Note: the PDK is modified. The flow below ran on IHP SG13G2 with a modified .lib file, in which the cells' delays, pin capacitances and power were randomly rescaled. The results are therefore not those of the original IHP SG13G2. The other PDK files (.lef, .gds, wire RC) are unchanged.

## config.mk

```make
export PLATFORM = ihp-sg13g2
export DESIGN_NAME = mem_bus_arbiter_flat
export DESIGN_NICKNAME = d
export VERILOG_FILES = /design/src/rtl/mem_bus_arbiter_if.sv /design/src/rtl/mem_bus_arbiter.sv /design/src/flat_wrapper.sv
export SDC_FILE = /design/constraint.sdc
export NUM_CORES = 1
export LEC_CHECK = 0
export BUFFER_PORTS_ARGS = -buffer_cell sg13g2_buf_4
export CORE_ASPECT_RATIO = 0.75
export CORE_UTILIZATION = 44
export CTS_BUF_LIST = sg13g2_buf_4
export DETAILED_ROUTE_END_ITERATION = 10
export LIB_FILES = /design/modified/sg13g2_stdcell_typ_1p20V_25C.lib
export PLACE_DENSITY = 0.87
export SYNTH_ARGS = -nofsm -noshare
export SYNTH_HDL_FRONTEND = slang
export SYNTH_SLANG_ARGS = --single-unit
```

## constraint.sdc

```tcl
create_clock -name clock -period 2.1 [get_ports clock]
set_input_delay 0.42 -clock clock [delete_from_list [all_inputs] [get_ports clock]]
set_output_delay 0.42 -clock clock [all_outputs]
set_load 0.005 [all_outputs]
```

## src/rtl/mem_bus_arbiter_if.sv

```systemverilog
// Bus bundle between the fetch/LSQ front ends, the arbiter and the memory port.
// slave: the arbiter's view. master: the surrounding environment's view.
interface mem_bus_arbiter_if #(
    parameter int XLEN     = 32,
    parameter int NUM_TAGS = 16
);
    localparam int CNT_W = $clog2(NUM_TAGS) + 1;

    // instruction-fetch requester
    logic [1:0]      ic_command;
    logic [XLEN-1:0] ic_addr;
    logic            ic_squash;
    logic [3:0]      ic_response;
    logic [63:0]     ic_data;
    logic [3:0]      ic_tag;

    // load/store requester
    logic [1:0]      dc_command;
    logic [XLEN-1:0] dc_addr;
    logic [63:0]     dc_wdata;
    logic [3:0]      dc_response;
    logic [63:0]     dc_data;
    logic [3:0]      dc_tag;

    // unified memory port
    logic [1:0]      proc2mem_command;
    logic [XLEN-1:0] proc2mem_addr;
    logic [63:0]     proc2mem_data;
    logic [3:0]      mem2proc_response;
    logic [63:0]     mem2proc_data;
    logic [3:0]      mem2proc_tag;

    // status
    logic [CNT_W-1:0] outstanding;
    logic             stray_tag;

    modport slave (
        input  ic_command, ic_addr, ic_squash,
        input  dc_command, dc_addr, dc_wdata,
        input  mem2proc_response, mem2proc_data, mem2proc_tag,
        output ic_response, ic_data, ic_tag,
        output dc_response, dc_data, dc_tag,
        output proc2mem_command, proc2mem_addr, proc2mem_data,
        output outstanding, stray_tag
    );

    modport master (
        output ic_command, ic_addr, ic_squash,
        output dc_command, dc_addr, dc_wdata,
        output mem2proc_response, mem2proc_data, mem2proc_tag,
        input  ic_response, ic_data, ic_tag,
        input  dc_response, dc_data, dc_tag,
        input  proc2mem_command, proc2mem_addr, proc2mem_data,
        input  outstanding, stray_tag
    );
endinterface

```

## src/rtl/mem_bus_arbiter.sv

```systemverilog
// Arbitrates the single memory port between IC and DC, tracks which requester
// owns each accepted load tag, and steers tagged returns back to that owner.
module mem_bus_arbiter #(
    parameter int XLEN         = 32,
    parameter int NUM_TAGS     = 16,
    parameter int STARVE_LIMIT = 4
) (
    input  logic               clock,
    input  logic               reset,
    mem_bus_arbiter_if.slave   bus
);
    localparam int CNT_W    = $clog2(NUM_TAGS) + 1;
    localparam int STARVE_W = $clog2(STARVE_LIMIT + 1);
    localparam int TAG_W    = 4;
    localparam logic [1:0] CMD_NONE  = 2'd0;
    localparam logic [1:0] CMD_LOAD  = 2'd1;
    localparam logic [1:0] CMD_STORE = 2'd2;

    logic                 ic_active;
    logic                 dc_active;
    logic                 grant_ic;
    logic                 grant_dc;
    logic                 accept_load;
    logic [STARVE_W-1:0]  starve_cnt_reg;

    logic [NUM_TAGS-1:0]  valid_reg;
    logic [NUM_TAGS-1:0]  owner_dc_reg;
    logic [NUM_TAGS-1:0]  dropped_reg;
    logic [NUM_TAGS-1:0]  valid_next;
    logic [NUM_TAGS-1:0]  owner_dc_next;
    logic [NUM_TAGS-1:0]  dropped_next;
    logic [NUM_TAGS-1:0]  alloc_vec;
    logic [NUM_TAGS-1:0]  ret_hit_vec;

    logic                 ret_valid;
    logic                 ret_dropped;
    logic                 ret_owner_dc;
    logic                 route_ic;
    logic                 route_dc;
    logic [CNT_W-1:0]     valid_count;
    logic [CNT_W-1:0]     outstanding_reg;

    // Requests are ignored while reset is high so nothing reaches memory.
    // A STORE from IC is not a legal request and is treated as idle.
    assign ic_active = !reset && (bus.ic_command == CMD_LOAD);
    assign dc_active = !reset && ((bus.dc_command == CMD_LOAD) || (bus.dc_command == CMD_STORE));

    // DC wins ties unless IC has been passed over STARVE_LIMIT times in a row.
    assign grant_ic = ic_active && (!dc_active || (starve_cnt_reg >= STARVE_W'(STARVE_LIMIT)));
    assign grant_dc = dc_active && !grant_ic;

    // Only loads that memory actually accepted occupy a tag entry.
    assign accept_load = (grant_ic || (grant_dc && (bus.dc_command == CMD_LOAD)))
                         && (bus.mem2proc_response != '0);

    // Drive the grantee's request onto the memory port.
    always_comb begin
        bus.proc2mem_command = CMD_NONE;
        bus.proc2mem_addr    = '0;
        bus.proc2mem_data    = '0;
        if (grant_ic) begin
            bus.proc2mem_command = CMD_LOAD;
            bus.proc2mem_addr    = bus.ic_addr;
        end else if (grant_dc) begin
            bus.proc2mem_command = bus.dc_command;
            bus.proc2mem_addr    = bus.dc_addr;
            bus.proc2mem_data    = bus.dc_wdata;
        end
    end

    assign bus.ic_response = grant_ic ? bus.mem2proc_response : '0;
    assign bus.dc_response = grant_dc ? bus.mem2proc_response : '0;

    // Per-entry next state. Entry 0 is the "no tag" code and never holds state.
    // Allocation is applied last so a same-cycle return and re-accept of one
    // tag leaves the new owner in place.
    generate
        for (genvar gi = 0; gi < NUM_TAGS; gi++) begin : g_entry
            if (gi == 0) begin : g_null
                assign alloc_vec[gi]     = 1'b0;
                assign ret_hit_vec[gi]   = 1'b0;
                assign valid_next[gi]    = 1'b0;
                assign owner_dc_next[gi] = 1'b0;
                assign dropped_next[gi]  = 1'b0;
            end else begin : g_live
                assign alloc_vec[gi]     = accept_load && (bus.mem2proc_response == TAG_W'(gi));
                assign ret_hit_vec[gi]   = valid_reg[gi] && (bus.mem2proc_tag == TAG_W'(gi));
                assign valid_next[gi]    = alloc_vec[gi] || (valid_reg[gi] && !ret_hit_vec[gi]);
                assign owner_dc_next[gi] = alloc_vec[gi] ? grant_dc : owner_dc_reg[gi];
                assign dropped_next[gi]  = alloc_vec[gi]
                                         ? (grant_ic && bus.ic_squash)
                                         : (dropped_reg[gi] ||
                                            (bus.ic_squash && valid_reg[gi] && !owner_dc_reg[gi]));
            end
        end
    endgenerate

    // Return lookup: at most one entry can match the returning tag.
    assign ret_valid    = !reset && (|ret_hit_vec);
    assign ret_dropped  = |(ret_hit_vec & dropped_reg);
    assign ret_owner_dc = |(ret_hit_vec & owner_dc_reg);
    assign route_ic     = ret_valid && !ret_dropped && !ret_owner_dc;
    assign route_dc     = ret_valid && !ret_dropped && ret_owner_dc;

    assign bus.ic_tag    = route_ic ? bus.mem2proc_tag  : '0;
    assign bus.ic_data   = route_ic ? bus.mem2proc_data : '0;
    assign bus.dc_tag    = route_dc ? bus.mem2proc_tag  : '0;
    assign bus.dc_data   = route_dc ? bus.mem2proc_data : '0;
    assign bus.stray_tag = !reset && (bus.mem2proc_tag != '0) && !(|ret_hit_vec);

    // Count entries that will be valid after this edge.
    always_comb begin
        valid_count = '0;
        for (int i = 0; i < NUM_TAGS; i++) begin
            valid_count = valid_count + CNT_W'(valid_next[i]);
        end
    end

    // Tag table and occupancy register.
    always_ff @(posedge clock) begin
        if (reset) begin
            valid_reg       <= '0;
            owner_dc_reg    <= '0;
            dropped_reg     <= '0;
            outstanding_reg <= '0;
        end else begin
            valid_reg       <= valid_next;
            owner_dc_reg    <= owner_dc_next;
            dropped_reg     <= dropped_next;
            outstanding_reg <= valid_count;
        end
    end

    assign bus.outstanding = outstanding_reg;

    // Count consecutive cycles in which IC asked but DC was chosen instead.
    always_ff @(posedge clock) begin
        if (reset) begin
            starve_cnt_reg <= '0;
        end else if (ic_active && !grant_ic) begin
            if (starve_cnt_reg != STARVE_W'(STARVE_LIMIT)) begin
                starve_cnt_reg <= starve_cnt_reg + 1'b1;
            end
        end else begin
            starve_cnt_reg <= '0;
        end
    end
endmodule
```

## src/flat_wrapper.sv

```systemverilog
// flat-port wrapper written by rule: the top's interface ports become plain ports
module mem_bus_arbiter_flat 
#(
    parameter int XLEN         = 32,
    parameter int NUM_TAGS     = 16,
    parameter int STARVE_LIMIT = 4
)
  (clock, reset, bus_ic_command, bus_ic_addr, bus_ic_squash, bus_dc_command, bus_dc_addr, bus_dc_wdata, bus_mem2proc_response, bus_mem2proc_data, bus_mem2proc_tag, bus_ic_response, bus_ic_data, bus_ic_tag, bus_dc_response, bus_dc_data, bus_dc_tag, bus_proc2mem_command, bus_proc2mem_addr, bus_proc2mem_data, bus_outstanding, bus_stray_tag);
  mem_bus_arbiter_if #(.XLEN(XLEN), .NUM_TAGS(NUM_TAGS)) bus_i ();
  input  logic clock;
  input  logic reset;
  input wire logic [$bits(bus_i.ic_command)-1:0] bus_ic_command;
  input wire logic [$bits(bus_i.ic_addr)-1:0] bus_ic_addr;
  input wire logic [$bits(bus_i.ic_squash)-1:0] bus_ic_squash;
  input wire logic [$bits(bus_i.dc_command)-1:0] bus_dc_command;
  input wire logic [$bits(bus_i.dc_addr)-1:0] bus_dc_addr;
  input wire logic [$bits(bus_i.dc_wdata)-1:0] bus_dc_wdata;
  input wire logic [$bits(bus_i.mem2proc_response)-1:0] bus_mem2proc_response;
  input wire logic [$bits(bus_i.mem2proc_data)-1:0] bus_mem2proc_data;
  input wire logic [$bits(bus_i.mem2proc_tag)-1:0] bus_mem2proc_tag;
  output wire logic [$bits(bus_i.ic_response)-1:0] bus_ic_response;
  output wire logic [$bits(bus_i.ic_data)-1:0] bus_ic_data;
  output wire logic [$bits(bus_i.ic_tag)-1:0] bus_ic_tag;
  output wire logic [$bits(bus_i.dc_response)-1:0] bus_dc_response;
  output wire logic [$bits(bus_i.dc_data)-1:0] bus_dc_data;
  output wire logic [$bits(bus_i.dc_tag)-1:0] bus_dc_tag;
  output wire logic [$bits(bus_i.proc2mem_command)-1:0] bus_proc2mem_command;
  output wire logic [$bits(bus_i.proc2mem_addr)-1:0] bus_proc2mem_addr;
  output wire logic [$bits(bus_i.proc2mem_data)-1:0] bus_proc2mem_data;
  output wire logic [$bits(bus_i.outstanding)-1:0] bus_outstanding;
  output wire logic [$bits(bus_i.stray_tag)-1:0] bus_stray_tag;
  assign bus_i.ic_command = bus_ic_command;
  assign bus_i.ic_addr = bus_ic_addr;
  assign bus_i.ic_squash = bus_ic_squash;
  assign bus_i.dc_command = bus_dc_command;
  assign bus_i.dc_addr = bus_dc_addr;
  assign bus_i.dc_wdata = bus_dc_wdata;
  assign bus_i.mem2proc_response = bus_mem2proc_response;
  assign bus_i.mem2proc_data = bus_mem2proc_data;
  assign bus_i.mem2proc_tag = bus_mem2proc_tag;
  assign bus_ic_response = bus_i.ic_response;
  assign bus_ic_data = bus_i.ic_data;
  assign bus_ic_tag = bus_i.ic_tag;
  assign bus_dc_response = bus_i.dc_response;
  assign bus_dc_data = bus_i.dc_data;
  assign bus_dc_tag = bus_i.dc_tag;
  assign bus_proc2mem_command = bus_i.proc2mem_command;
  assign bus_proc2mem_addr = bus_i.proc2mem_addr;
  assign bus_proc2mem_data = bus_i.proc2mem_data;
  assign bus_outstanding = bus_i.outstanding;
  assign bus_stray_tag = bus_i.stray_tag;
  mem_bus_arbiter #(.XLEN(XLEN), .NUM_TAGS(NUM_TAGS), .STARVE_LIMIT(STARVE_LIMIT)) u_core (.clock(clock), .reset(reset), .bus(bus_i));
endmodule
```

## ihp-sg13g2_excerpts/config.mk

```make
# Excerpt of ihp-sg13g2/config.mk
# A value set with ?= is a default, which the design's own settings replace.
export DONT_USE_CELLS += \
sg13g2_lgcp_1 \
sg13g2_sighold \
sg13g2_slgcp_1 \
sg13g2_dfrbp_2
export MIN_ROUTING_LAYER    ?= Metal2
export MAX_ROUTING_LAYER    ?= Metal5
```

## ihp-sg13g2_excerpts/tech.lef

```lef
# Excerpt of ihp-sg13g2/lef/sg13g2_tech.lef
LAYER Metal2
  TYPE ROUTING ;
  DIRECTION VERTICAL ;
  PITCH 0.48 ;
  WIDTH 0.20 ;
END Metal2
LAYER Metal3
  TYPE ROUTING ;
  DIRECTION HORIZONTAL ;
  PITCH 0.42 ;
  WIDTH 0.20 ;
END Metal3
LAYER Metal4
  TYPE ROUTING ;
  DIRECTION VERTICAL ;
  PITCH 0.48 ;
  WIDTH 0.20 ;
END Metal4
LAYER Metal5
  TYPE ROUTING ;
  DIRECTION HORIZONTAL ;
  PITCH 0.42 ;
  WIDTH 0.20 ;
END Metal5
# Excerpt of ihp-sg13g2/lef/sg13g2_stdcell.lef
SITE CoreSite
  CLASS CORE ;
  SIZE 0.48 BY 3.78 ;
END CoreSite
```

## ihp-sg13g2_excerpts/setRC.tcl

```tcl
# Excerpt of ihp-sg13g2/setRC.tcl
# Resistance in kohm and capacitance in pF, per um of wire. Final timing uses extracted values instead.
set_layer_rc -layer Metal2 -resistance 2.53519E-03 -capacitance 1.69121E-04
set_layer_rc -layer Metal3 -resistance 1.54329E-03 -capacitance 1.82832E-04
set_layer_rc -layer Metal4 -resistance 6.31424E-04 -capacitance 1.66454E-04
set_layer_rc -layer Metal5 -resistance 6.84051E-04 -capacitance 8.57431E-05
set_wire_rc -signal -resistance 2.07259E-03 -capacitance 1.73072E-04
set_wire_rc -clock -resistance 2.48603E-03 -capacitance 1.44812E-04
```

## ihp-sg13g2_excerpts/modified/cells.lib

```liberty
/* Modified .lib (not the original IHP SG13G2 values) */
/* Excerpt of the modified library that the flow read. It holds, for a selection of cell families,
   the type with the most instances after synthesis of the first run. It also covers part of the
   worst setup path after layout of the first run. Delay tables are given for some arcs of that
   path, cut to the rows and columns near its slews and loads. Of an arc's conditions, only those
   that set its delay on the path are kept. Further tables are examples, with their first few index
   points only. Other cells, attributes and tables are omitted. */
/* /design/modified/sg13g2_stdcell_typ_1p20V_25C.lib (modified) */
library (sg13g2_stdcell_typ_1p20V_25C) {
  delay_model : table_lookup;
  capacitive_load_unit (1,pf);
  leakage_power_unit : "1pW";
  time_unit : "1ns";
  voltage_unit : "1V";
  nom_voltage : 1.2;
  power_lut_template (POWER_7x7ds1) {
    variable_1 : input_transition_time;
    variable_2 : total_output_net_capacitance;
  }
  lu_table_template (TIMING_DELAY_7x7ds1) {
    variable_1 : input_net_transition;
    variable_2 : total_output_net_capacitance;
  }
  power_lut_template (passive_POWER_7x1ds1) {
    variable_1 : input_transition_time;
  }
  cell (sg13g2_a22oi_1) {
    area : 10.8486;
    cell_leakage_power : 81.9304;
    pin (Y) {
      direction : "output";
      function : "!((A1*A2)+(B1*B2))";
      max_capacitance : 0.3;
      timing () {
        related_pin : "A2";
        timing_sense : negative_unate;
        timing_type : combinational;
        when : "(A1 * B1)";
        cell_rise (TIMING_DELAY_7x7ds1) {
          index_1 ("0.0186, 0.0966");
          index_2 ("0.001, 0.0234, 0.039");
          values ( \
            "0.0466575, 0.146049, 0.214048", \
            "0.0694923, 0.171723, 0.240142" \
          );
        }
      }
      internal_power () {
        related_pin : "B2";
        rise_power (POWER_7x7ds1) {
          index_1 ("0.0186, 0.0966, 0.174");
          index_2 ("0.001, 0.0234, 0.039");
          values ( \
            "0.0015775, 0.00172646, 0.00171927", \
            "0.00141607, 0.00158862, 0.00162545", \
            "0.00144802, 0.00157679, 0.00157158" \
          );
        }
      }
    }
    pin (A1) {
      direction : "input";
      capacitance : 0.00235874;
      rise_capacitance : 0.00234123;
      fall_capacitance : 0.00237625;
    }
    pin (A2) {
      direction : "input";
      capacitance : 0.00235272;
      rise_capacitance : 0.00239177;
      fall_capacitance : 0.00231369;
    }
    pin (B1) {
      direction : "input";
      capacitance : 0.00230878;
      rise_capacitance : 0.00241304;
      fall_capacitance : 0.00220453;
    }
    pin (B2) {
      direction : "input";
      capacitance : 0.0022917;
      rise_capacitance : 0.00233988;
      fall_capacitance : 0.00224352;
    }
  }
  cell (sg13g2_and2_1) {
    area : 9.072;
    cell_leakage_power : 132.106;
    pin (X) {
      direction : "output";
      function : "(A*B)";
      max_capacitance : 0.3;
      timing () {
        related_pin : "B";
        timing_sense : positive_unate;
        timing_type : combinational;
        cell_rise (TIMING_DELAY_7x7ds1) {
          index_1 ("0.0186, 0.0966");
          index_2 ("0.001, 0.0234");
          values ( \
            "0.0510224, 0.100589", \
            "0.073283, 0.123418" \
          );
        }
      }
      internal_power () {
        related_pin : "B";
        rise_power (POWER_7x7ds1) {
          index_1 ("0.0186, 0.0966, 0.174");
          index_2 ("0.001, 0.0234");
          values ( \
            "0.00834359, 0.00877333", \
            "0.00808036, 0.00846505", \
            "0.00803241, 0.00835308" \
          );
        }
      }
    }
    pin (A) {
      direction : "input";
      capacitance : 0.00266969;
      rise_capacitance : 0.00267159;
      fall_capacitance : 0.00266778;
    }
    pin (B) {
      direction : "input";
      capacitance : 0.00266293;
      rise_capacitance : 0.00271897;
      fall_capacitance : 0.00260688;
    }
  }
  cell (sg13g2_buf_1) {
    area : 7.2576;
    cell_leakage_power : 95.9758;
    pin (X) {
      direction : "output";
      function : "A";
      max_capacitance : 0.3;
      timing () {
        related_pin : "A";
        timing_sense : positive_unate;
        timing_type : combinational;
        cell_rise (TIMING_DELAY_7x7ds1) {
          index_1 ("0.0186, 0.0966, 0.174, 0.3294");
          index_2 ("0.0234, 0.039");
          values ( \
            "0.0980178, 0.135057", \
            "0.126844, 0.163944", \
            "0.145162, 0.182192", \
            "0.172298, 0.209258" \
          );
        }
      }
    }
    pin (A) {
      direction : "input";
      capacitance : 0.00176544;
      rise_capacitance : 0.00178833;
      fall_capacitance : 0.00174256;
    }
  }
  cell (sg13g2_buf_2) {
    area : 9.072;
    pin (X) {
      direction : "output";
      function : "A";
      max_capacitance : 0.6;
      timing () {
        related_pin : "A";
        timing_sense : positive_unate;
        timing_type : combinational;
        cell_rise (TIMING_DELAY_7x7ds1) {
          index_1 ("0.0186, 0.0966, 0.174");
          index_2 ("0.001, 0.0468");
          values ( \
            "0.0476581, 0.107272", \
            "0.0794821, 0.140015", \
            "0.100073, 0.161865" \
          );
        }
      }
    }
    pin (A) {
      direction : "input";
      capacitance : 0.00204302;
      rise_capacitance : 0.00207714;
      fall_capacitance : 0.00200891;
    }
  }
  cell (sg13g2_dfrbpq_1) {
    area : 48.9888;
    cell_leakage_power : 428.833;
    pin (Q) {
      direction : "output";
      function : "IQ";
      max_capacitance : 0.3;
      timing () {
        related_pin : "CLK";
        timing_sense : non_unate;
        timing_type : rising_edge;
        cell_rise (TIMING_DELAY_7x7ds1) {
          index_1 ("0.0186, 0.0966, 0.174");
          index_2 ("0.001, 0.0234, 0.039");
          values ( \
            "0.078156, 0.110778, 0.132436", \
            "0.0969415, 0.129851, 0.151567", \
            "0.109776, 0.142625, 0.164335" \
          );
        }
      }
    }
    pin (CLK) {
      direction : "input";
      capacitance : 0.00254811;
      rise_capacitance : 0.0027318;
      fall_capacitance : 0.00233379;
      internal_power () {
        rise_power (passive_POWER_7x1ds1) {
          index_1 ("0.0186, 0.0966, 0.174");
          values ( \
            "0.00695948, 0.00671611, 0.00673275" \
          );
        }
      }
    }
    pin (D) {
      direction : "input";
      capacitance : 0.00130605;
      rise_capacitance : 0.00129677;
      fall_capacitance : 0.00131534;
    }
    pin (RESET_B) {
      direction : "input";
      capacitance : 0.00467973;
      rise_capacitance : 0.00468886;
      fall_capacitance : 0.00467211;
    }
    ff (IQ,IQN) {
      clear : "RESET_B'";
      clocked_on : "CLK";
      next_state : "D";
    }
  }
  cell (sg13g2_inv_1) {
    area : 5.4432;
    cell_leakage_power : 63.6332;
    pin (Y) {
      direction : "output";
      function : "!(A)";
      max_capacitance : 0.3;
      timing () {
        related_pin : "A";
        timing_sense : negative_unate;
        timing_type : combinational;
        cell_rise (TIMING_DELAY_7x7ds1) {
          index_1 ("0.0186, 0.0966, 0.174");
          index_2 ("0.001, 0.0234, 0.039");
          values ( \
            "0.0164518, 0.0679175, 0.10251", \
            "0.0318667, 0.101903, 0.137874", \
            "0.0395674, 0.128824, 0.16899" \
          );
        }
      }
    }
    pin (A) {
      direction : "input";
      capacitance : 0.0028101;
      rise_capacitance : 0.00286082;
      fall_capacitance : 0.0027594;
    }
  }
  cell (sg13g2_mux2_1) {
    area : 18.144;
    cell_leakage_power : 236.485;
    pin (X) {
      direction : "output";
      function : "(!S*A0)+(S*A1)";
      max_capacitance : 0.3;
      timing () {
        related_pin : "A0";
        timing_sense : positive_unate;
        timing_type : combinational;
        cell_rise (TIMING_DELAY_7x7ds1) {
          index_1 ("0.0186, 0.0966, 0.174");
          index_2 ("0.001, 0.0234, 0.039");
          values ( \
            "0.0645429, 0.122237, 0.158501", \
            "0.0935559, 0.151521, 0.187865", \
            "0.113299, 0.171994, 0.208454" \
          );
        }
      }
    }
    pin (A0) {
      direction : "input";
      capacitance : 0.00208541;
      rise_capacitance : 0.00211726;
      fall_capacitance : 0.00205356;
    }
    pin (A1) {
      direction : "input";
      capacitance : 0.00216346;
      rise_capacitance : 0.00219518;
      fall_capacitance : 0.00213174;
    }
    pin (S) {
      direction : "input";
      capacitance : 0.00378773;
      rise_capacitance : 0.00382244;
      fall_capacitance : 0.00375302;
    }
  }
  cell (sg13g2_nand2_1) {
    area : 7.2576;
    cell_leakage_power : 92.62;
    pin (Y) {
      direction : "output";
      function : "!(A*B)";
      max_capacitance : 0.3;
    }
    pin (A) {
      direction : "input";
      capacitance : 0.00291479;
      rise_capacitance : 0.00295692;
      fall_capacitance : 0.00287266;
    }
    pin (B) {
      direction : "input";
      capacitance : 0.0030079;
      rise_capacitance : 0.00312699;
      fall_capacitance : 0.0028888;
    }
  }
  cell (sg13g2_nand4_1) {
    area : 10.8864;
    pin (Y) {
      direction : "output";
      function : "!(A*B*C*D)";
      max_capacitance : 0.3;
      timing () {
        related_pin : "D";
        timing_sense : negative_unate;
        timing_type : combinational;
        cell_fall (TIMING_DELAY_7x7ds1) {
          index_1 ("0.0186, 0.0966, 0.174");
          index_2 ("0.001, 0.0234");
          values ( \
            "0.0572398, 0.180014", \
            "0.0750679, 0.20009", \
            "0.087285, 0.216271" \
          );
        }
      }
    }
    pin (A) {
      direction : "input";
      capacitance : 0.00289974;
      rise_capacitance : 0.00293149;
      fall_capacitance : 0.00286798;
    }
    pin (B) {
      direction : "input";
      capacitance : 0.00304044;
      rise_capacitance : 0.00313805;
      fall_capacitance : 0.00294283;
    }
    pin (C) {
      direction : "input";
      capacitance : 0.00305936;
      rise_capacitance : 0.0031698;
      fall_capacitance : 0.00294892;
    }
    pin (D) {
      direction : "input";
      capacitance : 0.00302933;
      rise_capacitance : 0.00315248;
      fall_capacitance : 0.00290619;
    }
  }
  cell (sg13g2_nor2_1) {
    area : 7.2576;
    cell_leakage_power : 72.9727;
    pin (Y) {
      direction : "output";
      function : "!(A+B)";
      max_capacitance : 0.3;
    }
    pin (A) {
      direction : "input";
      capacitance : 0.00240214;
      rise_capacitance : 0.00237962;
      fall_capacitance : 0.00242465;
    }
    pin (B) {
      direction : "input";
      capacitance : 0.00230606;
      rise_capacitance : 0.00236429;
      fall_capacitance : 0.00224782;
    }
  }
  cell (sg13g2_nor2b_2) {
    area : 12.7008;
    pin (Y) {
      direction : "output";
      function : "!(A+!B_N)";
      max_capacitance : 0.6;
      timing () {
        related_pin : "B_N";
        timing_sense : positive_unate;
        timing_type : combinational;
        cell_fall (TIMING_DELAY_7x7ds1) {
          index_1 ("0.0186, 0.0966, 0.174");
          index_2 ("0.001, 0.0468");
          values ( \
            "0.0413293, 0.0765684", \
            "0.0630356, 0.098894", \
            "0.0775744, 0.114256" \
          );
        }
      }
    }
    pin (A) {
      direction : "input";
      capacitance : 0.0044806;
      rise_capacitance : 0.0046041;
      fall_capacitance : 0.00435711;
    }
    pin (B_N) {
      direction : "input";
      capacitance : 0.00211757;
      rise_capacitance : 0.00215277;
      fall_capacitance : 0.00208238;
    }
  }
  cell (sg13g2_o21ai_1) {
    area : 9.072;
    cell_leakage_power : 75.984;
    pin (Y) {
      direction : "output";
      function : "!((A1+A2)*B1)";
      max_capacitance : 0.3;
      timing () {
        related_pin : "A1";
        timing_sense : negative_unate;
        timing_type : combinational;
        cell_rise (TIMING_DELAY_7x7ds1) {
          index_1 ("0.0186, 0.0966, 0.174");
          index_2 ("0.001, 0.0234");
          values ( \
            "0.046789, 0.156539", \
            "0.0667438, 0.179222", \
            "0.0797188, 0.198635" \
          );
        }
      }
    }
    pin (A1) {
      direction : "input";
      capacitance : 0.00330412;
      rise_capacitance : 0.0033949;
      fall_capacitance : 0.00321334;
    }
    pin (A2) {
      direction : "input";
      capacitance : 0.00327379;
      rise_capacitance : 0.00345699;
      fall_capacitance : 0.00309059;
    }
    pin (B1) {
      direction : "input";
      capacitance : 0.00314544;
      rise_capacitance : 0.00323363;
      fall_capacitance : 0.00305725;
    }
  }
  cell (sg13g2_or2_1) {
    area : 9.072;
    pin (X) {
      direction : "output";
      function : "(A+B)";
      max_capacitance : 0.3;
      timing () {
        related_pin : "A";
        timing_sense : positive_unate;
        timing_type : combinational;
        cell_fall (TIMING_DELAY_7x7ds1) {
          index_1 ("0.0186, 0.0966");
          index_2 ("0.001, 0.0234");
          values ( \
            "0.0686189, 0.116458", \
            "0.0903451, 0.138793" \
          );
        }
      }
    }
    pin (A) {
      direction : "input";
      capacitance : 0.00259219;
      rise_capacitance : 0.00258227;
      fall_capacitance : 0.0026021;
    }
    pin (B) {
      direction : "input";
      capacitance : 0.00241198;
      rise_capacitance : 0.00246641;
      fall_capacitance : 0.00235753;
    }
  }
  cell (sg13g2_or2_2) {
    area : 10.8864;
    cell_leakage_power : 181.569;
    pin (X) {
      direction : "output";
      function : "(A+B)";
      max_capacitance : 0.6;
    }
    pin (A) {
      direction : "input";
      capacitance : 0.00257889;
      rise_capacitance : 0.00256659;
      fall_capacitance : 0.00259121;
    }
    pin (B) {
      direction : "input";
      capacitance : 0.00239781;
      rise_capacitance : 0.00245283;
      fall_capacitance : 0.00234278;
    }
  }
  cell (sg13g2_tiehi) {
    area : 7.2576;
    cell_leakage_power : 52.8402;
    pin (L_HI) {
      direction : "output";
      function : "1";
    }
  }
  cell (sg13g2_xnor2_1) {
    area : 14.5152;
    cell_leakage_power : 151.918;
    pin (Y) {
      direction : "output";
      function : "!(A^B)";
      max_capacitance : 0.3;
      timing () {
        related_pin : "A";
        timing_sense : non_unate;
        timing_type : combinational;
        cell_rise (TIMING_DELAY_7x7ds1) {
          index_1 ("0.0186, 0.0966");
          index_2 ("0.001, 0.0234");
          values ( \
            "0.0359014, 0.123034", \
            "0.0540789, 0.144265" \
          );
        }
      }
    }
    pin (A) {
      direction : "input";
      capacitance : 0.00455365;
      rise_capacitance : 0.00458053;
      fall_capacitance : 0.00452677;
    }
    pin (B) {
      direction : "input";
      capacitance : 0.00412153;
      rise_capacitance : 0.00413878;
      fall_capacitance : 0.00410428;
    }
  }
}
```

(results with the modified .lib)
* Word level (Yosys, flattened, before mapping) *
Index checks and enable logic that the tools add are counted.

word-level totals
  flip-flop bits (word level) = 55
  latch bits = 0
  bits in writable memories = 0
  memory bits (read-only) = 0
  input port bits = 207
  output and inout port bits = 248
  logic and storage cells = 265
  memories = 0

operators by class
  add/sub/neg operators = 15
  $mul = 0
  div/mod/pow operators = 0
  magnitude comparators = 1
  equality and inequality tests = 34
  shift operators = 0
  mux-type cells = 27
  bitwise gates (word level) = 3
  reduce and logical (&&, ||, !) cells = 164

operators with widths
  operator                                        count
  2-to-1 mux 64 bit                               4
  logical AND 1 bit                               89
  adder 5 x 1 -> 5 bit                            13
  == test 4 bit (second input constant)           16
  2-to-1 mux 32 bit                               2
  zero test 1 bit                                 36
  logical OR 1 bit                                33
  AND 16 bit                                      2
  == test 4 x 3 -> 1 bit (second input constant)  8
  OR reduction 16 bit                             2
  == test 4 x 2 -> 1 bit (second input constant)  4
  2-to-1 mux 4 bit                                4
  2-to-1 mux 1 bit                                15
  OR reduction 15 bit                             1
  == test 4 x 1 -> 1 bit (second input constant)  2
  nonzero test 4 bit                              2
  == test 2 x 1 -> 1 bit (second input constant)  2
  2-to-1 mux 2 bit                                2
  adder 3 x 1 -> 3 bit (second input constant)    1
  >= comparator 3 bit (second input constant)     1
  != test 3 bit (second input constant)           1
  adder 1 x 1 -> 2 bit                            1
  == test 2 bit (second input constant)           1
  OR reduction 2 bit                              1
  inverter 1 bit                                  1

* Longest topological paths before layout *
Gate-level depths: netlist of the first run.

  depth after elaboration = 27
  gate-level depth with buffers = 17
  mapped depth without buffers = 13

* Least setup slack after synthesis of the first run *
No wires, ideal clock.

  kind = input to register
  start point = in bus_dc_command[0]
  end point = reg u_core.outstanding_reg[2], in the netlist u_core.bus.outstanding[2]
  library setup time = 0.060 ns
  data arrival time = 1.754 ns
  required time = 2.040 ns
  path slack = 0.286 ns
  stages on the path = 15
  buffers on the path = 2
  cell sequence = buf_8 > or2_2 > a21o_1 > buf_8 > nand4_1 > a221oi_1 > or3_2 > nand3_1 > mux2_1 > nand4_1 > xor2_1 > xnor2_1 > nand2b_1 > a221oi_1 > mux2_1

between the ends
  longest elaborated chain between the ends = 27
  elaborated cells between the ends (all ways) = 56
  those cells by class = 14 x add/sub; 2 x eq/ne; 40 x reduce/logical

ends and longest elaborated chain
  element                                                         RTL line                                      source
  from (decl)                                                     flat_wrapper.sv:15                            input wire logic [$bits(bus_i.dc_command)-1:0] bus_dc_command;
  == test 2 x 1 -> 1 bit / == test 2 bit (equally long branches)  mem_bus_arbiter.sv:46, mem_bus_arbiter.sv:53
  logical OR 1 bit                                                mem_bus_arbiter.sv:46                         assign dc_active = !reset && ((bus.dc_command == CMD_LOAD) || (bus.dc_command == CMD_STORE));
  logical AND 1 bit                                               mem_bus_arbiter.sv:46
  zero test 1 bit                                                 mem_bus_arbiter.sv:49                         assign grant_ic = ic_active && (!dc_active || (starve_cnt_reg >= STARVE_W'(STARVE_LIMIT)));
  logical OR 1 bit                                                mem_bus_arbiter.sv:49
  logical AND 1 bit                                               mem_bus_arbiter.sv:49
  zero test 1 bit                                                 mem_bus_arbiter.sv:50                         assign grant_dc = dc_active && !grant_ic;
  logical AND 1 bit                                               mem_bus_arbiter.sv:50
  logical AND 1 bit                                               mem_bus_arbiter.sv:53                         assign accept_load = (grant_ic || (grant_dc && (bus.dc_command == CMD_LOAD)))
  logical OR 1 bit *                                              mem_bus_arbiter.sv:53
  logical AND 1 bit *                                             mem_bus_arbiter.sv:54                         && (bus.mem2proc_response != '0);
  logical AND 1 bit                                               mem_bus_arbiter.sv:86                         assign alloc_vec[gi] = accept_load && (bus.mem2proc_response == TAG_W'(gi));
  logical OR 1 bit                                                mem_bus_arbiter.sv:88                         assign valid_next[gi] = alloc_vec[gi] || (valid_reg[gi] && !ret_hit_vec[gi]);
  adder 1 x 1 -> 2 bit                                            mem_bus_arbiter.sv:115                        valid_count = valid_count + CNT_W'(valid_next[i]);
  adder 5 x 1 -> 5 bit (12 in a row)                              mem_bus_arbiter.sv:115
  adder 5 x 1 -> 5 bit *                                          mem_bus_arbiter.sv:115
  to (signal assigned)                                            mem_bus_arbiter.sv:130                        outstanding_reg <= valid_count;
  to (decl)                                                       mem_bus_arbiter.sv:41                         logic [CNT_W-1:0] outstanding_reg;

Every way passes the cells marked *; elsewhere a longest branch is shown, timed or not.
A chain may end at the register's enable or synchronous reset.

* Worst setup path in the final report of the first run *
  start point = in bus_mem2proc_tag[1]
  end point = out bus_ic_data[15]

between the ends
  longest elaborated chain between the ends = 8
  elaborated cells between the ends (all ways) = 41
  those cells by class = 15 x eq/ne; 1 x mux; 2 x bitwise; 23 x reduce/logical

ends and longest elaborated chain
  element                                         RTL line                source
  from (decl)                                     flat_wrapper.sv:20      input wire logic [$bits(bus_i.mem2proc_tag)-1:0] bus_mem2proc_tag;
  == test 4 x 1 -> 1 bit (tied with other cells)  mem_bus_arbiter.sv:87   assign ret_hit_vec[gi] = valid_reg[gi] && (bus.mem2proc_tag == TAG_W'(gi));
  logical AND 1 bit                               mem_bus_arbiter.sv:87
  AND 16 bit                                      mem_bus_arbiter.sv:100  assign ret_dropped = |(ret_hit_vec & dropped_reg);
  OR reduction 16 bit                             mem_bus_arbiter.sv:100
  zero test 1 bit                                 mem_bus_arbiter.sv:102  assign route_ic = ret_valid && !ret_dropped && !ret_owner_dc;
  logical AND 1 bit                               mem_bus_arbiter.sv:102
  logical AND 1 bit *                             mem_bus_arbiter.sv:102
  2-to-1 mux 64 bit *                             mem_bus_arbiter.sv:106  assign bus.ic_data = route_ic ? bus.mem2proc_data : '0;
  to (decl)                                       flat_wrapper.sv:22      output wire logic [$bits(bus_i.ic_data)-1:0] bus_ic_data;

Marked as above.

* The excerpt's cells in the synthesized netlist of the first run *
cells by type
  library cell                   count  area of all instances (sq um)
  and2_1                         243    2204.5
  a22oi_1                        55     596.7
  buf_1                          53     384.7
  dfrbpq_1                       52     2547.4
  inv_1                          47     255.8
  nand2_1                        46     333.8
  nor2_1                         33     239.5
  o21ai_1                        22     199.6
  xnor2_1                        13     188.7
  nand4_1                        10     108.9
  buf_2                          9      81.6
  mux2_1                         5      90.7
  or2_2                          5      54.4
  or2_1                          5      45.4
  nor2b_2                        1      12.7
  tiehi                          1      7.3
  types not in the excerpt (20)  179    2052.1
  all cells                      779    9403.8

* Cell delays on the worst setup path of the routed design of the first run *
With extracted wires. A load is pins plus wire; the timer also models wire resistance, so a delay can differ from the table's value at that load.

start of the path
  kind = input to output
  input arrival = 0.4200 ns

arc by arc
  library cell  timing arc  edge in and out  wire delay to the input (ns)  input transition (ns)  load (pF)  arc delay (ns)  arrival at the output (ns)
  buf_4         A to X      fall to fall     0.0001                        0.0001                 0.0334     0.0642          0.4843
  nor2b_2       B_N to Y    fall to fall     0.0008                        0.0327                 0.0368     0.0727          0.5578
  and2_1        B to X      fall to fall     0.0003                        0.0429                 0.0162     0.0800          0.6381
  and2_1        B to X      fall to fall     0.0002                        0.0429                 0.0134     0.0750          0.7133
  a22oi_1       A2 to Y     fall to rise     0.0001                        0.0368                 0.0039     0.0651          0.7785
  nand4_1       D to Y      rise to fall     0.0000                        0.0584                 0.0054     0.0906          0.8691
  or2_1         A to X      fall to fall     0.0001                        0.0677                 0.0083     0.0980          0.9672
  nor4_1        D to Y      fall to rise     0.0001                        0.0314                 0.0084     0.0965          1.0638
  buf_2         A to X      rise to rise     0.0001                        0.1154                 0.0249     0.1161          1.1800
  buf_1         A to X      rise to rise     0.0002                        0.0530                 0.0270     0.1190          1.2992
  buf_1         A to X      rise to rise     0.0007                        0.0988                 0.0244     0.1296          1.4296
  and2_1        B to X      rise to rise     0.0004                        0.0902                 0.0059     0.0823          1.5123
  buf_4         A to X      rise to rise     0.0001                        0.0271                 0.0081     0.0690          1.5814

end of the path
  data arrival time = 1.5814 ns
  required time = 1.6800 ns
  path slack = 0.0986 ns

(results with the modified .lib)
==> results.tsv, run 1 <==
metric	value	unit
vias in the first global route	7227	
Worst path slowest cell	buf_1	
RSZ-0062 raised after global routing	no	
Worst slew margin	89.8	%
hold depth	1	
cells along the critical path	buf_4 -> nor2b_2 -> and2_1 -> and2_1 -> a22oi_1 -> nand4_1 -> or2_1 -> nor4_1 -> buf_2 -> buf_1 -> buf_1 -> and2_1 -> buf_4	
leakage	396	nW
Max H-tree Level	3	
CTS tree	built	
Worst Setup Slack, final	0.0985	ns
PD cells	101	nW/um2
count of buffers from port buffering	453	
FF-to-FF path depth	13	
hold crit path type	flop to flop	
drt wl/cell	31.0	um
Final Cycle Share	95.3	%
filler cell count	992	
die width	204	um
Critical Path Sink Type	primary output	
# IOs	455	
die area	32900	um2
GRT Residual Overflow	0	
routability congestion estimate	0.629	
Reg-to-Reg Start	u_core.starve_cnt_reg[2]	
vias	7299	
Comb pwr share	29.2	%
pins over their fanout limit	0	
flops & latches, synth	52	
CTS Root Cell	buf_4	
clock latency on the worst-skew pair	0.19	ns
initial core utilization	44.8	%
status	completed	
Longest Clk Path Bufs	2	
drt drc	0	
most frequent CP cell	and2_1	
Antenna diodes	0	
achievable frequency	500	MHz
initial antenna violation count	0	
sequential area share after synthesis	27.1	%
post-synthesis cell type with the largest combined area	dfrbpq_1	
internal power	0.00119	W
clock network power share	18.9	%
Net Switching	0.000463	W
worst min-delay path startpoint	u_core.starve_cnt_reg[0]	
critical path's top delay family	simple AND/OR/NAND/NOR gates	
Worst R2R End	u_core.bus.outstanding[2]	
clock slew at reported path FFs	0.04	ns
synthesis warning total	1	
largest net degree at the start of global routing	9	
placement row count	33	
Worst R2R Setup Slack	0.51	ns
top cell type's share of synthesized area	27.1	%
Tap Count	0	
Detailed Route WL	40200	um
final hold violation count	0	
area of the core	21000	um2
ranking of synthesized cells by area	dfrbpq_1 27%, and2_1 23%, a22oi_1 6.3%	
max incr delay on CP	0.13	ns
DRT Pass-1 Iters	5	
initial drt markers	440	
Crit Path Max Fanout	8	
minimum clock period	2.00	ns
Total GRT Usage	15.9	%
Sink Count	52	
global-route wire length before repair	58400	um
share of cells above drive strength 1	37.3	%
post-CTS setup repair buffer count	0	
cts bufs inserted	9	
clk_skew	0.00673	ns
synth-to-layout area growth	73.9	%
cell area after layout	16400	um2
final slew viol count	0	
Post-Syn Instances	779	
VDD IR-drop max	2.35	mV
Slew @ Worst Pin	0.255	ns
hold buffers post-CTS	0	
placed inst area	16200	um2
Detail Route Antenna Nets	0	
Setup CP Type	input pin to primary output	
Post-DP HPWL	36300	um
vias per cell	5.62	
chip height	162	um
Flop pwr share	51.9	%
CP Launch Type	input pin	
final setup fails	0	
Core Util, Final	77.8	%
Total Neg Setup Slack	0	ns
CP bufs+invs	5	
synthesized cell area	9410	um2
Syn Area/Cell	12.1	um2
Max Cap Viol	0	
switching part of the total	28.1	%
Final nets	1504	
Place WS	0.0985	ns
post-synthesis cell type count	36	
Endpoint, Worst Hold	u_core.starve_cnt_reg[0]	
hold_ws	0.132	ns
Arr. time, crit path	1.58	ns
Req. time, crit path	1.68	ns
## logic make-up after synthesis
group	count (synthesis)	synth area share [%]
flip-flops	52	27.1
buffers and inverters	121	10.5
multiplexers	5	0.965
other	2	0.154
AND/OR/NAND/NOR	447	43.1
XOR/XNOR	17	2.62
AO/OA/AOI/OAI	135	15.5
## per-layer routing
layer / track usage (%) / vias to the layer above / wire, um / share of wire (%)
Metal1: - / 3601 / - / -
Metal2: 39.8 / 3441 / 21000 / 52
Metal3: 25.4 / 250 / 17700 / 44
Metal4: 0.247 / 7 / 1440 / 3.6
Metal5: 0 / - / 96 / 0.24
## cell usage in the layout (no fill, tap or decap), types with 19 or more instances in the layout
master | netlist | final
o21ai_1 | 22 | 22
buf_1 | 53 | 69
a22oi_1 | 55 | 55
nand3_1 | 19 | 19
nor2_1 | 33 | 33
a221oi_1 | 19 | 19
nor2b_1 | 21 | 19
buf_4 | 2 | 462
a21oi_1 | 30 | 30
nor3_1 | 20 | 20
inv_1 | 47 | 51
and2_1 | 243 | 243
tiehi | 1 | 52
nand2_1 | 46 | 46
dfrbpq_1 | 52 | 52
## worst max-delay path by stage
stage | startpoint | to | depth (start not counted)
CTS | bus_mem2proc_tag[0] | bus_ic_data[15] | 13
detailed placement | bus_mem2proc_tag[0] | bus_ic_data[15] | 13
floorplan | bus_dc_command[0] | u_core.bus.outstanding[2] | 15
finish | bus_mem2proc_tag[1] | bus_ic_data[15] | 13
global placement | bus_mem2proc_tag[0] | bus_ic_data[15] | 13
global route | bus_mem2proc_tag[3] | bus_ic_data[12] | 13
## Yosys cell counts (all sizes together)
library cell  instances
and2                243
buf                  74
a22oi                55
dfrbpq               52
inv                  47
nand2                46
nor2                 33
a21oi                32
nor2b                22
o21ai                22
nor3                 20
a221oi               19
nand3                19
and3                 15
nand2b               14
xnor2                13
nand4                10
or2                  10
a21o                  7
nor4                  6
mux2                  5
or3                   5
xor2                  4
nand3b                2
and4                  1
or4                   1
tiehi                 1
tielo                 1
## area by class of cell
cell class	count	area, um2	share of cell area [%]
Sequential cell	52	2550	15.6
Multi-Input combinational cell	604	5860	35.9
Timing Repair Buffer	530	7150	43.7
Tie cell	53	385	2.35
Clock inverter	4	21.8	0.133
Inverter	47	256	1.56
Clock buffer	9	131	0.799
## worst reg2reg max path, stage delays in order (launching register included)
cell and delay [ns]:
dfrbpq_1 0.10, or2_2 0.06, a21oi_2 0.07, or3_2 0.17
a221oi_1 0.13, or3_2 0.11, nand3_1 0.11, mux2_1 0.14
nand4_1 0.10, xor2_1 0.09, xnor2_1 0.10, nand2b_1 0.07
a221oi_1 0.13, mux2_1 0.15
## power by group through the flow
stage	Clock, W	Combinational [W]	Sequential (W)
3_5_place_dp	0	0.000474	0.000867
6_report	0.000312	0.000482	0.000857
4_1_cts	0.000316	0.000476	0.000856
3_3_place_gp	0	0.000462	0.000867
5_1_grt	0.000355	0.000527	0.000856
2_1_floorplan	0	0.000183	0.000864
## what timing repair did
action	4_1_cts	5_1_grt
gates resized for setup	0	2
endpoints found under the setup margin	0	24
hold endpoints to repair	0	0
## through the flow
step           std cells  total power [W]
2_1_floorplan        830          0.00105
3_3_place_gp        1286          0.00133
3_5_place_dp        1286          0.00134
4_1_cts             1299          0.00165
5_1_grt             1299          0.00174
6_report            1299          0.00165
Note: power is estimated with default switching activity, not from simulation.
==> inputs of run 2 (changes only) <==
--- a/config.mk
+++ b/config.mk
@@ -13,3 +13,3 @@
 export LIB_FILES = /design/modified/sg13g2_stdcell_typ_1p20V_25C.lib
-export PLACE_DENSITY = 0.87
+export PLACE_DENSITY = 0.95
 export SYNTH_ARGS = -nofsm -noshare
==> constraint.sdc (replaced) <==
create_clock -name clock -period 2.1 [get_ports clock]
set_input_delay 0.315 -clock clock [delete_from_list [all_inputs] [get_ports clock]]
set_output_delay 0.315 -clock clock [all_outputs]
set_load 0.005 [all_outputs]
(results with the modified .lib)
==> results.tsv, run 2 (same netlist as run 1, synthesis figures left out) <==
metric	value	unit	change
post-CTS setup repair buffer count	0		unchanged
Longest Clk Path Bufs	2		unchanged
Net Switching	0.000461	W	-0.64%
Max H-tree Level	3		unchanged
Max Cap Viol	0		unchanged
Detail Route Antenna Nets	0		unchanged
leakage	402	nW	+1.5%
achievable frequency	526	MHz	+5.3%
Core Util, Final	77.7	%	-0.095 points
DRT Pass-1 Iters	4		-1
clock network power share	18.7	%	-0.2 points
RSZ-0062 raised after global routing	no		
internal power	0.00119	W	about the same
minimum clock period	1.90	ns	-0.0999 ns
vias per cell	5.75		+2.3%
CP Launch Type	input pin		
CTS resizes	0		unchanged
initial core utilization	44.8	%	unchanged
CTS Root Cell	buf_4		
# IOs	455		unchanged
VDD IR-drop max	1.89	mV	-20%
Post-DP HPWL	36100	um	-0.75%
Critical Path Sink Type	primary output		
die area	32900	um2	unchanged
vias	7462		+2.2%
filler cell count	965		-2.7%
placement row count	33		unchanged
chip height	162	um	unchanged
Req. time, crit path	1.78	ns	+0.10 ns
CTS tree	built		
hold buffers post-CTS	0		unchanged
Total Neg Setup Slack	0	ns	unchanged
most frequent cells in the layout	462 x buf_4, 243 x and2_1, 71 x buf_1		
final setup fails	0		unchanged
clock slew at reported path FFs	0.04	ns	about the same
placed inst area	16200	um2	about the same
initial drt markers	463		+5.2%
share of cells above drive strength 1	36.9	%	-0.36 points
routability congestion estimate	0.610		-3.1%
drt drc	0		unchanged
final slew viol count	0		unchanged
status	completed		
initial antenna violation count	0		unchanged
Final Cycle Share	90.6	%	-4.8 points
Crit Path Max Fanout	8		unchanged
cell area after layout	16300	um2	-0.12%
clock latency on the worst-skew pair	0.19	ns	about the same
Final nets	1503		-0.066%
Detailed Route WL	40000	um	-0.44%
pins over their fanout limit	0		unchanged
switching part of the total	28.0	%	-0.13 points
Flop pwr share	52.0	%	about the same
Setup CP Type	input pin to primary output		
Sink Count	52		unchanged
Slew @ Worst Pin	0.302	ns	+0.0475 ns
Non-Filler Instances	1298		-0.077%
area of the core	21000	um2	unchanged
GRT Residual Overflow	0		unchanged
vias in the first global route	7083		-2.0%
clk_skew	0.00820	ns	+0.00147 ns
Tap Count	0		unchanged
most common cell after layout, fill and taps aside	buf_4		
Antenna diodes	0		unchanged
final hold violation count	0		unchanged
Total GRT Usage	15.7	%	-0.24 points
drt wl/cell	30.8	um	-0.36%
count of buffers from port buffering	453		unchanged
overall power	0.00165	W	-0.17%
largest net degree at the start of global routing	9		unchanged
die width	204	um	unchanged
Worst slew margin	87.9	%	-1.9 points
cts bufs inserted	9		unchanged
hold crit path type	flop to flop		
PD cells	101	nW/um2	about the same
Arr. time, crit path	1.59	ns	about the same
synth-to-layout area growth	73.6	%	
Comb pwr share	29.4	%	+0.2 points
global-route wire length before repair	57400	um	-1.7%
placed insts	1285		-0.078%
## run 2: cell count changes in the layout (fill, tap and decap cells not counted), sizes merged
cell / change
buf: -1
## run 2: final cells by class
type	instances	area (um2)	area share (%)
multi-input cells	604	5860	35.9
tie cells	53	385	2.36
clock inverters	4	21.8	0.133
inverters	47	256	1.57
repair buffers	529	7140	43.7
flip-flops and latches	52	2550	15.6
clock buffers	9	131	0.800
## run 2: worst max-delay path, stage by stage
cell and delay [ns]:
buf_4 0.07, nor2b_1 0.16, buf_1 0.12, and3_1 0.14, a22oi_1 0.09, nand4_1 0.05, or2_1 0.07, and2_1 0.13
buf_1 0.16, buf_1 0.14, and2_1 0.08, buf_4 0.07
## run 2: power groups by stage
stage	Clock [W]	Combinational (W)	Sequential (W)
after global routing	0.000353	0.000527	0.000856
after CTS	0.000317	0.000479	0.000856
final	0.000307	0.000484	0.000856
after detailed placement	0	0.000476	0.000867
after global placement	0	0.000460	0.000866
after floorplan	0	0.000183	0.000864
## run 2: routing by layer
metal | routed length [um] | vias to the layer above | track usage, %
Metal1 | - | 3605 | -
Metal2 | 21000 | 3530 | 40.5
Metal3 | 17100 | 320 | 24.1
Metal4 | 1780 | 7 | 0.123
Metal5 | 75 | - | 0
## run 2: metrics by stage
stage	worst slack, ns	hold WS [ns]
after global routing	0.0868	0.144
final	0.198	0.132
after detailed placement	0.137	0.129
after floorplan	0.391	0.117
after global placement	0.241	0.125
after CTS	0.243	0.135
## run 2: worst paths after layout
kind / end / depth (start not counted) / slack (ns) / from
min reg2reg: u_core.starve_cnt_reg[0] / 1 / 0.13 / u_core.starve_cnt_reg[0]
max reg2reg: u_core.bus.outstanding[2] / 13 / 0.52 / u_core.starve_cnt_reg[2]
max: bus_dc_data[56] / 12 / 0.20 / bus_mem2proc_tag[0]
min: u_core.starve_cnt_reg[0] / 1 / 0.13 / u_core.starve_cnt_reg[0]
==> inputs of run 3 (changes only) <==
Settings changed: CORE_ASPECT_RATIO 0.75 to unset.
Clock period 2.1 ns to 1.84 ns, I/O delays scaled along.
(results with the modified .lib)
==> results.tsv, run 3 (same netlist as run 1, synthesis figures left out) <==
metric	value	unit	change
Critical Path Sink Type	primary output		
die area	32800	um2	-0.32%
count of buffers from port buffering	453		unchanged
area of the core	21000	um2	-0.27%
Max Cap Viol	0		unchanged
vias	7629		+2.2%
Max H-tree Level	3		unchanged
share of cells above drive strength 1	37.2	%	+0.28 points
Tap Count	0		unchanged
Metal3 WL	19400	um	+13%
filler cell count	951		-1.5%
VDD IR-drop max	2.68	mV	+42%
initial antenna violation count	0		unchanged
Reg area	2550	um2	unchanged
die width	181	um	-11%
final setup fails	0		unchanged
most common cell after layout, fill and taps aside	buf_4		
hold buffers post-CTS	0		unchanged
status	completed		
Req. time, crit path	1.56	ns	-0.22 ns
Final nets	1512		+0.60%
Worst Setup Slack, final	0.0852	ns	-0.113 ns
Longest Clk Path Bufs	2		unchanged
post-CTS setup repair buffer count	0		unchanged
Core Util, Final	78.3	%	+0.62 points
final slew viol count	0		unchanged
initial drt markers	544		+17%
clock latency on the worst-skew pair	0.19	ns	about the same
synth-to-layout area growth	74.6	%	
achievable frequency	570	MHz	
Multi-input gate area	5870	um2	+0.19%
Antenna diodes	0		unchanged
CP Launch Type	input pin		
Total GRT Usage	16.9	%	+1.2 points
drt drc	0		unchanged
GRT Residual Overflow	0		unchanged
leakage	398	nW	-0.91%
Final Cycle Share	95.4	%	
routability congestion estimate	0.727		+19%
Crit Path Max Fanout	8		unchanged
CTS tree	built		
Worst path slowest cell	nor2b_1		
max incr delay on CP	0.15	ns	about the same
vias in the first global route	7157		+1.0%
clk_skew	0.00516	ns	-0.00304 ns
global-route wire length before repair	61000	um	+6.2%
Detailed Route WL	42800	um	+6.8%
Metal4 wire len	3100	um	+74%
PD cells	115	nW/um2	+14%
# IOs	455		unchanged
DRT Metal2 WL	19900	um	-5.2%
cts bufs inserted	9		unchanged
hold crit path type	flop to flop		
hold_ws	0.130	ns	-0.00201 ns
CTS Root Cell	buf_4		
final hold violation count	0		unchanged
Total Neg Setup Slack	0	ns	unchanged
Setup CP Type	input pin to primary output		
DRT Pass-1 Iters	5		+1
placement row count	38		+15%
chip height	181	um	+12%
Detail Route Antenna Nets	0		unchanged
largest net degree at the start of global routing	9		unchanged
Slew @ Worst Pin	0.242	ns	-0.0604 ns
initial core utilization	44.9	%	+0.12 points
most frequent cells in the layout	462 x buf_4, 243 x and2_1, 74 x buf_1		
minimum clock period	1.75	ns	
Worst slew margin	90.4	%	+2.4 points
clock slew at reported path FFs	0.04	ns	about the same
Sink Count	52		unchanged
vias per cell	5.84		+1.5%
pins over their fanout limit	0		unchanged
Arr. time, crit path	1.48	ns	-0.11 ns
cells along the critical path	buf_4 -> nor2b_1 -> buf_1 -> and3_1 -> nor4_1 -> nand4_1 -> nor3_1 -> nor3_1 -> and2_1 -> buf_2 -> buf_2 -> and2_1 -> buf_4		
Place WS	0.00905	ns	-0.128 ns
Post-DP HPWL	38500	um	+6.8%
drt wl/cell	32.7	um	+6.1%
RSZ-0062 raised after global routing	no		
-- run 3: cell type report --
type | count | share of cell area [%]
Timing Repair Buffer | 538 | 43.9
Multi-Input combinational cell | 604 | 35.7
Sequential cell | 52 | 15.5
Tie cell | 53 | 2.34
Inverter | 47 | 1.56
Clock buffer | 9 | 0.796
Clock inverter | 4 | 0.133
-- run 3: power by group --
part | internal, W | total, W | switching [W]
Sequential | 0.000972 | 0.000978 | 0.00000543
Clock | 0.000110 | 0.000337 | 0.000226
Combinational | 0.000272 | 0.000567 | 0.000295
Total | 0.00136 | 0.00188 | 0.000526
-- run 3: worst max-delay path: cells and delay by family --
family / cells / cell delay [ns]
buffers and inverters: 5 / 0.51
AND/OR/NAND/NOR: 8 / 0.68
-- run 3: per-layer routing --
| metal | share of wire (%) | GRT usage, % |
|---|---|---|
| Metal5 | 0.73 | 0.180 |
| Metal4 | 7.2 | 0.779 |
| Metal3 | 45 | 26.8 |
| Metal2 | 47 | 41.6 |
-- run 3: what timing repair did --
action	in CTS	in global routing
resized for setup	0	1
hold endpoints to repair	0	0
setup endpoints to repair	0	6
-- run 3: metrics by stage --
| stage | power (W) | cells | cell area, um2 |
|---|---|---|---|
| 2_1_floorplan | 0.00120 | 830 | 9780 |
| 3_3_place_gp | 0.00152 | 1294 | 16300 |
| 3_5_place_dp | 0.00154 | 1294 | 16300 |
| 4_1_cts | 0.00188 | 1307 | 16400 |
| 5_1_grt | 0.00198 | 1307 | 16400 |
| 6_report | 0.00188 | 1307 | 16400 |
-- run 3: final timing paths --
path | depth (start not counted) | startpoint | to | slack, ns
worst max register to register | 13 | u_core.starve_cnt_reg[2] | u_core.bus.outstanding[2] | 0.25
worst min-delay path | 1 | u_core.starve_cnt_reg[0] | u_core.starve_cnt_reg[0] | 0.13
worst min register to register | 1 | u_core.starve_cnt_reg[0] | u_core.starve_cnt_reg[0] | 0.13
worst max-delay path | 13 | bus_mem2proc_tag[0] | bus_dc_data[50] | 0.09
